[src/rtl/inst_mem_ctl_pkg.sv]
// Shared types and constants for the instruction memory controller.
// BOOT_IMAGE is only consumed when INST_MEM_BOOTROM_EN is defined.
package inst_mem_pkg;

    typedef enum logic [1:0] {
        ST_INIT = 2'd0,
        ST_LOAD = 2'd1,
        ST_RUN  = 2'd2
    } inst_mem_state_t;

    localparam logic [31:0] NOP      = 32'h0000_0013;
    localparam int          BOOT_LEN = 30;

    // Boot/recursion test program: stack setup, recursive call, return.
    localparam logic [31:0] BOOT_IMAGE [0:BOOT_LEN-1] = '{
        32'h0FC00413, 32'h0D800113, 32'h0012AA23, 32'h00812823,
        32'h00500513, 32'h010000EF, 32'h00A12623, 32'h0000006F,
        32'hFF010113, 32'h00112623, 32'h00812423, 32'h00050413,
        32'h00100793, 32'h0087D863, 32'h00100513, 32'h00C0006F,
        32'hFFF40513, 32'hFDDFF0EF, 32'h00850533, 32'h00C12083,
        32'h00812403, 32'h01010113, 32'h00008067, 32'h00000013,
        32'h00000013, 32'h00000013, 32'h00000013, 32'h00000013,
        32'h00000013, 32'h00008067
    };

    function automatic logic [31:0] boot_word(input int unsigned idx);
        if (idx < BOOT_LEN) return BOOT_IMAGE[idx];
        return 32'h0;
    endfunction

endpackage

[src/rtl/inst_mem_ctl_if.sv]
// Fetch and load-stream signals of the instruction memory controller.
// The controller takes the slave modport; the fetch stage / loader the master.
interface inst_mem_ctl_if #(
    parameter int DATA_W = 32,
    parameter int ADDR_W = 32
);
    logic              fetch_req;
    logic [ADDR_W-1:0] fetch_addr;
    logic              fetch_stall;
    logic              fetch_ready;
    logic [DATA_W-1:0] inst;
    logic              inst_valid;
    logic              inst_fault;
    logic              load_start;
    logic              load_valid;
    logic [DATA_W-1:0] load_data;
    logic              load_last;
    logic              load_ready;
    logic              busy;

    modport master (
        output fetch_req, fetch_addr, fetch_stall,
        output load_start, load_valid, load_data, load_last,
        input  fetch_ready, inst, inst_valid, inst_fault, load_ready, busy
    );

    modport slave (
        input  fetch_req, fetch_addr, fetch_stall,
        input  load_start, load_valid, load_data, load_last,
        output fetch_ready, inst, inst_valid, inst_fault, load_ready, busy
    );
endinterface

[src/rtl/inst_mem_ctl_bram.sv]
// Single-port synchronous RAM with registered read, no reset on the array.
// The read register only updates on en so the fetched word holds between fetches.
module inst_mem_bram #(
    parameter int DEPTH  = 64,
    parameter int DATA_W = 32,
    localparam int AW    = $clog2(DEPTH)
) (
    input  logic              clk,
    input  logic              we,
    input  logic              en,
    input  logic [AW-1:0]     addr,
    input  logic [DATA_W-1:0] wdata,
    output logic [DATA_W-1:0] rdata
);
    logic [DATA_W-1:0] mem [DEPTH];
    logic [DATA_W-1:0] r_rdata;

    always_ff @(posedge clk) begin
        if (we) begin
            mem[addr] <= wdata;
        end else if (en) begin
            r_rdata <= mem[addr];
        end
    end

    assign rdata = r_rdata;
endmodule

[src/rtl/inst_mem_ctl.sv]
// Instruction memory controller: INIT fill, run-time LOAD stream, fetch port.
// Define INST_MEM_BOOTROM_EN to fill the store with BOOT_IMAGE during INIT.
module inst_mem_ctl
    import inst_mem_pkg::*;
#(
    parameter int DEPTH  = 64,
    parameter int DATA_W = 32,
    parameter int ADDR_W = 32
) (
    input  logic           clk,
    input  logic           reset,
    inst_mem_ctl_if.slave  bus
);
    localparam int AW = $clog2(DEPTH);

    inst_mem_state_t   r_state;
    logic [AW-1:0]     r_init_ptr;
    logic [AW-1:0]     r_load_ptr;
    logic              r_inst_valid;
    logic              r_inst_fault;
    logic              r_use_nop;

    logic              w_accept;
    logic              w_illegal;
    logic              w_load_acc;
    logic              w_we;
    logic [AW-1:0]     w_addr;
    logic [DATA_W-1:0] w_wdata;
    logic [DATA_W-1:0] w_init_data;
    logic [DATA_W-1:0] w_rdata;

    assign bus.fetch_ready = (r_state == ST_RUN) && !bus.fetch_stall;
    assign bus.load_ready  = (r_state == ST_LOAD);
    assign bus.busy        = (r_state != ST_RUN);

    assign w_accept   = bus.fetch_req && bus.fetch_ready;
    assign w_illegal  = (bus.fetch_addr[1:0] != 2'b00) ||
                        (bus.fetch_addr >= ADDR_W'(DEPTH * 4));
    assign w_load_acc = bus.load_valid && (r_state == ST_LOAD);

`ifdef INST_MEM_BOOTROM_EN
    assign w_init_data = DATA_W'(boot_word(32'(r_init_ptr)));
`else
    assign w_init_data = '0;
`endif

    // The RAM port is shared: writes in INIT/LOAD, reads only in RUN.
    always_comb begin
        w_we    = 1'b0;
        w_addr  = bus.fetch_addr[AW+1:2];
        w_wdata = w_init_data;
        if (r_state == ST_INIT) begin
            w_we   = 1'b1;
            w_addr = r_init_ptr;
        end else if (r_state == ST_LOAD) begin
            w_we    = w_load_acc;
            w_addr  = r_load_ptr;
            w_wdata = bus.load_data;
        end
    end

    inst_mem_bram #(
        .DEPTH  (DEPTH),
        .DATA_W (DATA_W)
    ) u_bram (
        .clk   (clk),
        .we    (w_we),
        .en    (w_accept && !w_illegal),
        .addr  (w_addr),
        .wdata (w_wdata),
        .rdata (w_rdata)
    );

    always_ff @(posedge clk) begin
        if (reset) begin
            r_state      <= ST_INIT;
            r_init_ptr   <= '0;
            r_load_ptr   <= '0;
            r_inst_valid <= 1'b0;
            r_inst_fault <= 1'b0;
            r_use_nop    <= 1'b1;
        end else begin
            case (r_state)
                ST_INIT: begin
                    r_init_ptr <= r_init_ptr + 1'b1;
                    if (r_init_ptr == AW'(DEPTH - 1)) r_state <= ST_RUN;
                end
                ST_RUN: begin
                    if (bus.load_start) begin
                        r_state    <= ST_LOAD;
                        r_load_ptr <= '0;
                    end
                end
                ST_LOAD: begin
                    if (w_load_acc) begin
                        r_load_ptr <= r_load_ptr + 1'b1;
                        if (bus.load_last || r_load_ptr == AW'(DEPTH - 1)) r_state <= ST_RUN;
                    end
                end
                default: r_state <= ST_INIT;
            endcase

            // Faulted fetches return NOP without touching the RAM read register.
            if (!bus.fetch_stall) begin
                if (w_accept) begin
                    r_inst_valid <= 1'b1;
                    r_inst_fault <= w_illegal;
                    r_use_nop    <= w_illegal;
                end else begin
                    r_inst_valid <= 1'b0;
                end
            end
        end
    end

    assign bus.inst       = r_use_nop ? DATA_W'(NOP) : w_rdata;
    assign bus.inst_valid = r_inst_valid;
    assign bus.inst_fault = r_inst_fault;
endmodule
[src/flat_wrapper.sv]
// flat-port wrapper written by rule: the top's interface ports become plain ports
module inst_mem_ctl_flat import inst_mem_pkg::*;
#(
    parameter int DEPTH  = 64,
    parameter int DATA_W = 32,
    parameter int ADDR_W = 32
)
  (clk, reset, bus_fetch_req, bus_fetch_addr, bus_fetch_stall, bus_load_start, bus_load_valid, bus_load_data, bus_load_last, bus_fetch_ready, bus_inst, bus_inst_valid, bus_inst_fault, bus_load_ready, bus_busy);
  inst_mem_ctl_if #(.DATA_W(DATA_W), .ADDR_W(ADDR_W)) bus_i ();
  input  logic clk;
  input  logic reset;
  input wire logic [$bits(bus_i.fetch_req)-1:0] bus_fetch_req;
  input wire logic [$bits(bus_i.fetch_addr)-1:0] bus_fetch_addr;
  input wire logic [$bits(bus_i.fetch_stall)-1:0] bus_fetch_stall;
  input wire logic [$bits(bus_i.load_start)-1:0] bus_load_start;
  input wire logic [$bits(bus_i.load_valid)-1:0] bus_load_valid;
  input wire logic [$bits(bus_i.load_data)-1:0] bus_load_data;
  input wire logic [$bits(bus_i.load_last)-1:0] bus_load_last;
  output wire logic [$bits(bus_i.fetch_ready)-1:0] bus_fetch_ready;
  output wire logic [$bits(bus_i.inst)-1:0] bus_inst;
  output wire logic [$bits(bus_i.inst_valid)-1:0] bus_inst_valid;
  output wire logic [$bits(bus_i.inst_fault)-1:0] bus_inst_fault;
  output wire logic [$bits(bus_i.load_ready)-1:0] bus_load_ready;
  output wire logic [$bits(bus_i.busy)-1:0] bus_busy;
  assign bus_i.fetch_req = bus_fetch_req;
  assign bus_i.fetch_addr = bus_fetch_addr;
  assign bus_i.fetch_stall = bus_fetch_stall;
  assign bus_i.load_start = bus_load_start;
  assign bus_i.load_valid = bus_load_valid;
  assign bus_i.load_data = bus_load_data;
  assign bus_i.load_last = bus_load_last;
  assign bus_fetch_ready = bus_i.fetch_ready;
  assign bus_inst = bus_i.inst;
  assign bus_inst_valid = bus_i.inst_valid;
  assign bus_inst_fault = bus_i.inst_fault;
  assign bus_load_ready = bus_i.load_ready;
  assign bus_busy = bus_i.busy;
  inst_mem_ctl #(.DEPTH(DEPTH), .DATA_W(DATA_W), .ADDR_W(ADDR_W)) u_core (.clk(clk), .reset(reset), .bus(bus_i));
endmodule
[config.mk]
export PLATFORM = ihp-sg13g2
export DESIGN_NAME = inst_mem_ctl_flat
export DESIGN_NICKNAME = d
export VERILOG_FILES = /design/src/rtl/inst_mem_ctl_pkg.sv /design/src/rtl/inst_mem_ctl_if.sv /design/src/rtl/inst_mem_ctl_bram.sv /design/src/rtl/inst_mem_ctl.sv /design/src/flat_wrapper.sv
export SDC_FILE = /design/constraint.sdc
export NUM_CORES = 2
export LEC_CHECK = 0
export BUFFER_PORTS_ARGS = -buffer_cell sg13g2_buf_1
export CAP_MARGIN = 25
export CORE_AREA = 18 18 795 798
export CTS_BUF_LIST = sg13g2_buf_8
export DETAILED_ROUTE_END_ITERATION = 8
export DIE_AREA = 0 0 813 816
export GPL_TIMING_DRIVEN = 0
export PLACE_DENSITY = 0.45
export SLEW_MARGIN = 20
export SYNTH_ARGS = -nofsm -noshare
export SYNTH_HDL_FRONTEND = slang
export SYNTH_SLANG_ARGS = --single-unit
[constraint.sdc]
create_clock -name clk -period 1.9 [get_ports clk]
set_input_delay 0.095 -clock clk [delete_from_list [all_inputs] [get_ports clk]]
set_output_delay 0.095 -clock clk [all_outputs]
set_load 0.01 [all_outputs]
==> flow_summary.json <==
{
  "place_congestion": 0.6040,
  "max_freq_mhz": 279.8,
  "yosysWarnings": 1,
  "synth_area_per_cell_um2": 19.37,
  "coreArea_um2": 604800,
  "r2r_cells": 20,
  "path_clk_slew_ns": 0.04,
  "crit_end": "u_core.u_bram.rdata[12]",
  "synth_top_area_frac": 0.5689,
  "antenna_found_initial": 121,
  "finalWirelength_mm": 1074,
  "area_delta_synth_final_pct": 30.27,
  "netlist_area_um2": 180600,
  "start_kind": "flip-flop",
  "rsz0062_at_grt": "true",
  "fin_nets": 13490,
  "die_h_um": 816,
  "cp_data_arrival_time_ns": 4.01,
  "wl_per_cell_um": 79.10,
  "drc": 0,
  "n_tap_cell": 0,
  "pre_cts_ws_ns": -4.477,
  "worst_pin_slew_ns": 0.9309,
  "r2r_start": "u_core.r_state[0]",
  "grt-ovfl-total": 0,
  "track_usage": 0.1998,
  "cts_max_level": 6,
  "finish.utilization": 0.3890,
  "critical_path_class": "reg -> reg",
  "drv_fanout": 11,
  "hold_viol": 0,
  "cts_tree": "done",
  "numPortBuffers": 107,
  "ios": 108,
  "rows": 206,
  "synth_cell_types": 37,
  "status": "finished with violations",
  "maxCapViolCount": 0,
  "stdcell_count": 13580,
  "hold_start": "reset",
  "cts_max_path_buffers": 4,
  "layout_worst_path_cycle_share": 1.881,
  "peakVddDrop_uv": 18620,
  "hp-class": "in -> reg",
  "dp_hpwl_mm": 881.0,
  "setup-violations-final": 2092,
  "grt_pass1_vias": 88190,
  "die_w_um": 813,
  "vias": 102100,
  "drive_gt1_frac": 0.1546,
  "multi_input_area_um2": 61930,
  "worstReg2RegEnd": "u_core.u_bram.rdata[12]",
  "seq_area_um2": 102700,
  "root_buffer": "buf_8",
  "ys_ff_latch": 2097,
  "dp_cells": 12640,
  "drt_iter0_drc": 17250,
  "fin_crit_ns": 3.574,
  "ys_seq_area_frac": 0.5689,
  "start_util": 0.2986,
  "yosys.area.top_type": "dfrbpq_1",
  "cts_buffers": 336,
  "violations": "fanout limit, setup timing",
  "synth_area_leaders": "dfrbpq_1 (57%), o21ai_1 (11%), nand2_1 (9.1%)",
  "drv_slew": 0,
  "synthCells": 9323,
  "clock_skew_ns": 0.02888,
  "insertion_delay_ns": 0.57,
  "grt_pass1_wl_mm": 1284,
  "grt_max_degree": 11,
  "holdWs_ns": 0.1248,
  "setup_ws_ns": -1.674,
  "cp-startpoint": "u_core.r_state[0]",
  "p_per_area_nw_per_um2": 435.7,
  "tns_ns": -1861.48,
  "fillCellCount": 37180,
  "dieArea_um2": 663400,
  "ff2ff_setup_slack_ns": -1.67,
  "p_leak_nw": 24730,
  "crit_fanout": 7,
  "required_ns": 2.34,
  "ant_nets": 0,
  "clock_sinks": 2097,
  "routed_via_density": 7.520,
  "crit_path_end_kind": "flip-flop",
  "drt-pass1-iter-count": 6,
  "slew_headroom": 0.6288
}
[cells in the mapped netlist]
library cell and number:
buf_1 208, buf_16 12, buf_2 77, or4_1 1, nor3_1 39, xnor2_1 5, o21ai_1 2228, a22oi_1 432
and2_1 27, mux4_1 139, nor2_2 7, nor2b_1 11, nor2b_2 1, inv_1 42, nand2b_1 13, tiehi 1
or3_1 3, nand3_1 63, a21oi_1 88, mux2_1 378, buf_4 400, nor3_2 10, a221oi_1 186, a21o_1 17
nand4_1 41, and4_1 30, nand2_1 2260, nor4_1 19, and3_1 22, or2_1 8, nor2_1 124, nand2_2 2
mux2_2 1, inv_2 1, buf_8 324, dfrbpq_1 2097, xor2_1 6
[layout make-up]
| cell class | count | share of cell area |
|---|---|---|
| Antenna cell | 114 | 0.002638 |
| Buffer | 1011 | 0.08378 |
| Clock buffer | 385 | 0.03860 |
| Clock inverter | 5 | 0.0001311 |
| Inverter | 43 | 0.001003 |
| Multi-Input combinational cell | 6161 | 0.2633 |
| Sequential cell | 2097 | 0.4367 |
| Tie cell | 2097 | 0.06469 |
| Timing Repair Buffer | 1668 | 0.1092 |
[state kept, by name, summed over array words and instances, names as in the netlist]
signal	cells
u_core.u_bram.mem	2048
u_core.u_bram.rdata	32
u_core.r_init_ptr	6
u_core.r_load_ptr	6
u_core.r_state	2
u_core.bus.inst_fault	1
u_core.bus.inst_valid	1
u_core.r_use_nop	1
[metal layers]
layer   global-route usage  up-vias  routed length, µm
Metal2              0.3873    50110             390900
Metal1                   -    40860                  -
Metal3              0.3236     9654             470100
Metal5             0.02344        -              43050
Metal4             0.07398     1514             170100
[how the worst min path moves through the flow]
stage / end / slack [ns] / cells past startpoint
after floorplan: u_core.r_use_nop / 0.21 / 2
after global placement: u_core.u_bram.mem[37][10] / 0.27 / 2
after detailed placement: u_core.u_bram.mem[20][17] / 0.28 / 2
after CTS: u_core.r_state[1] / 0.002 / 4
after global routing: u_core.u_bram.mem[38][2] / 0.0007 / 5
final: u_core.r_state[1] / 0.12 / 4
[repair_timing]
action                      CTS  global route
hold buffers                 15             2
pin swaps                   255           118
setup endpoints to repair  2096          2101
setup buffers               325           128
gates resized for setup    1393           367
hold endpoints to repair     34            14
[where the power goes]
part,switching (mW),internal (mW)
combinational,8.83,5.24
clock,13.5,14.9
sequential,0.107,59.9
total,22.4,80.1
[per-stage QoR]
stage	power (mW)	cell area, µm²
finish	102.5	235300
global route	102.9	234800
CTS	100.4	231000
detailed placement	70.97	207100
global placement	68.94	196600
floorplan	64.04	195800
[cells in the final DEF (no fill, tap or decap), types with 9 or more instances in the layout]
cell	instances
nand2_1	2239
a21oi_1	63
dfrbpq_1	2094
a221oi_1	186
nand4_1	41
and4_1	28
nand2b_1	13
buf_2	199
buf_8	995
tiehi	2097
inv_1	45
o21ai_1	2228
nand3_1	63
buf_16	325
nand2_2	23
nor2_2	19
buf_4	428
a22oi_1	432
nor3_2	30
nor4_1	12
nor2_1	112
buf_1	1100
a21o_1	17
mux2_2	11
dlygate4sd3_1	17
mux4_1	139
antennanp	114
and2_1	25
and3_1	17
nor2b_1	9
mux2_1	368
a21oi_2	25
nor3_1	19
[cell families after synthesis]
group,Yosys count,synth area share
multiplexers,518,0.06742
other,1,0.00004019
buffers and inverters,1064,0.09102
AND/OR/NAND/NOR,2681,0.1133
flip-flops,2097,0.5689
XOR/XNOR,11,0.0008842
AO/OA/AOI/OAI,2951,0.1585
[critical path, cell delays in order (launching register included)]
cell and delay [ns]:
dfrbpq_2 0.21, mux2_2 0.23, buf_1 0.09, o21ai_1 0.11, buf_4 0.17, buf_16 0.09
buf_16 0.07, buf_1 0.09, buf_8 0.08, buf_8 0.06, buf_16 0.07, buf_4 0.10
nor2_2 0.12, buf_2 0.14, buf_8 0.12, buf_2 0.11, buf_8 0.13, a221oi_1 0.69
a22oi_1 0.40, and4_1 0.21, a22oi_1 0.09
(Power assumes the default switching activity.)
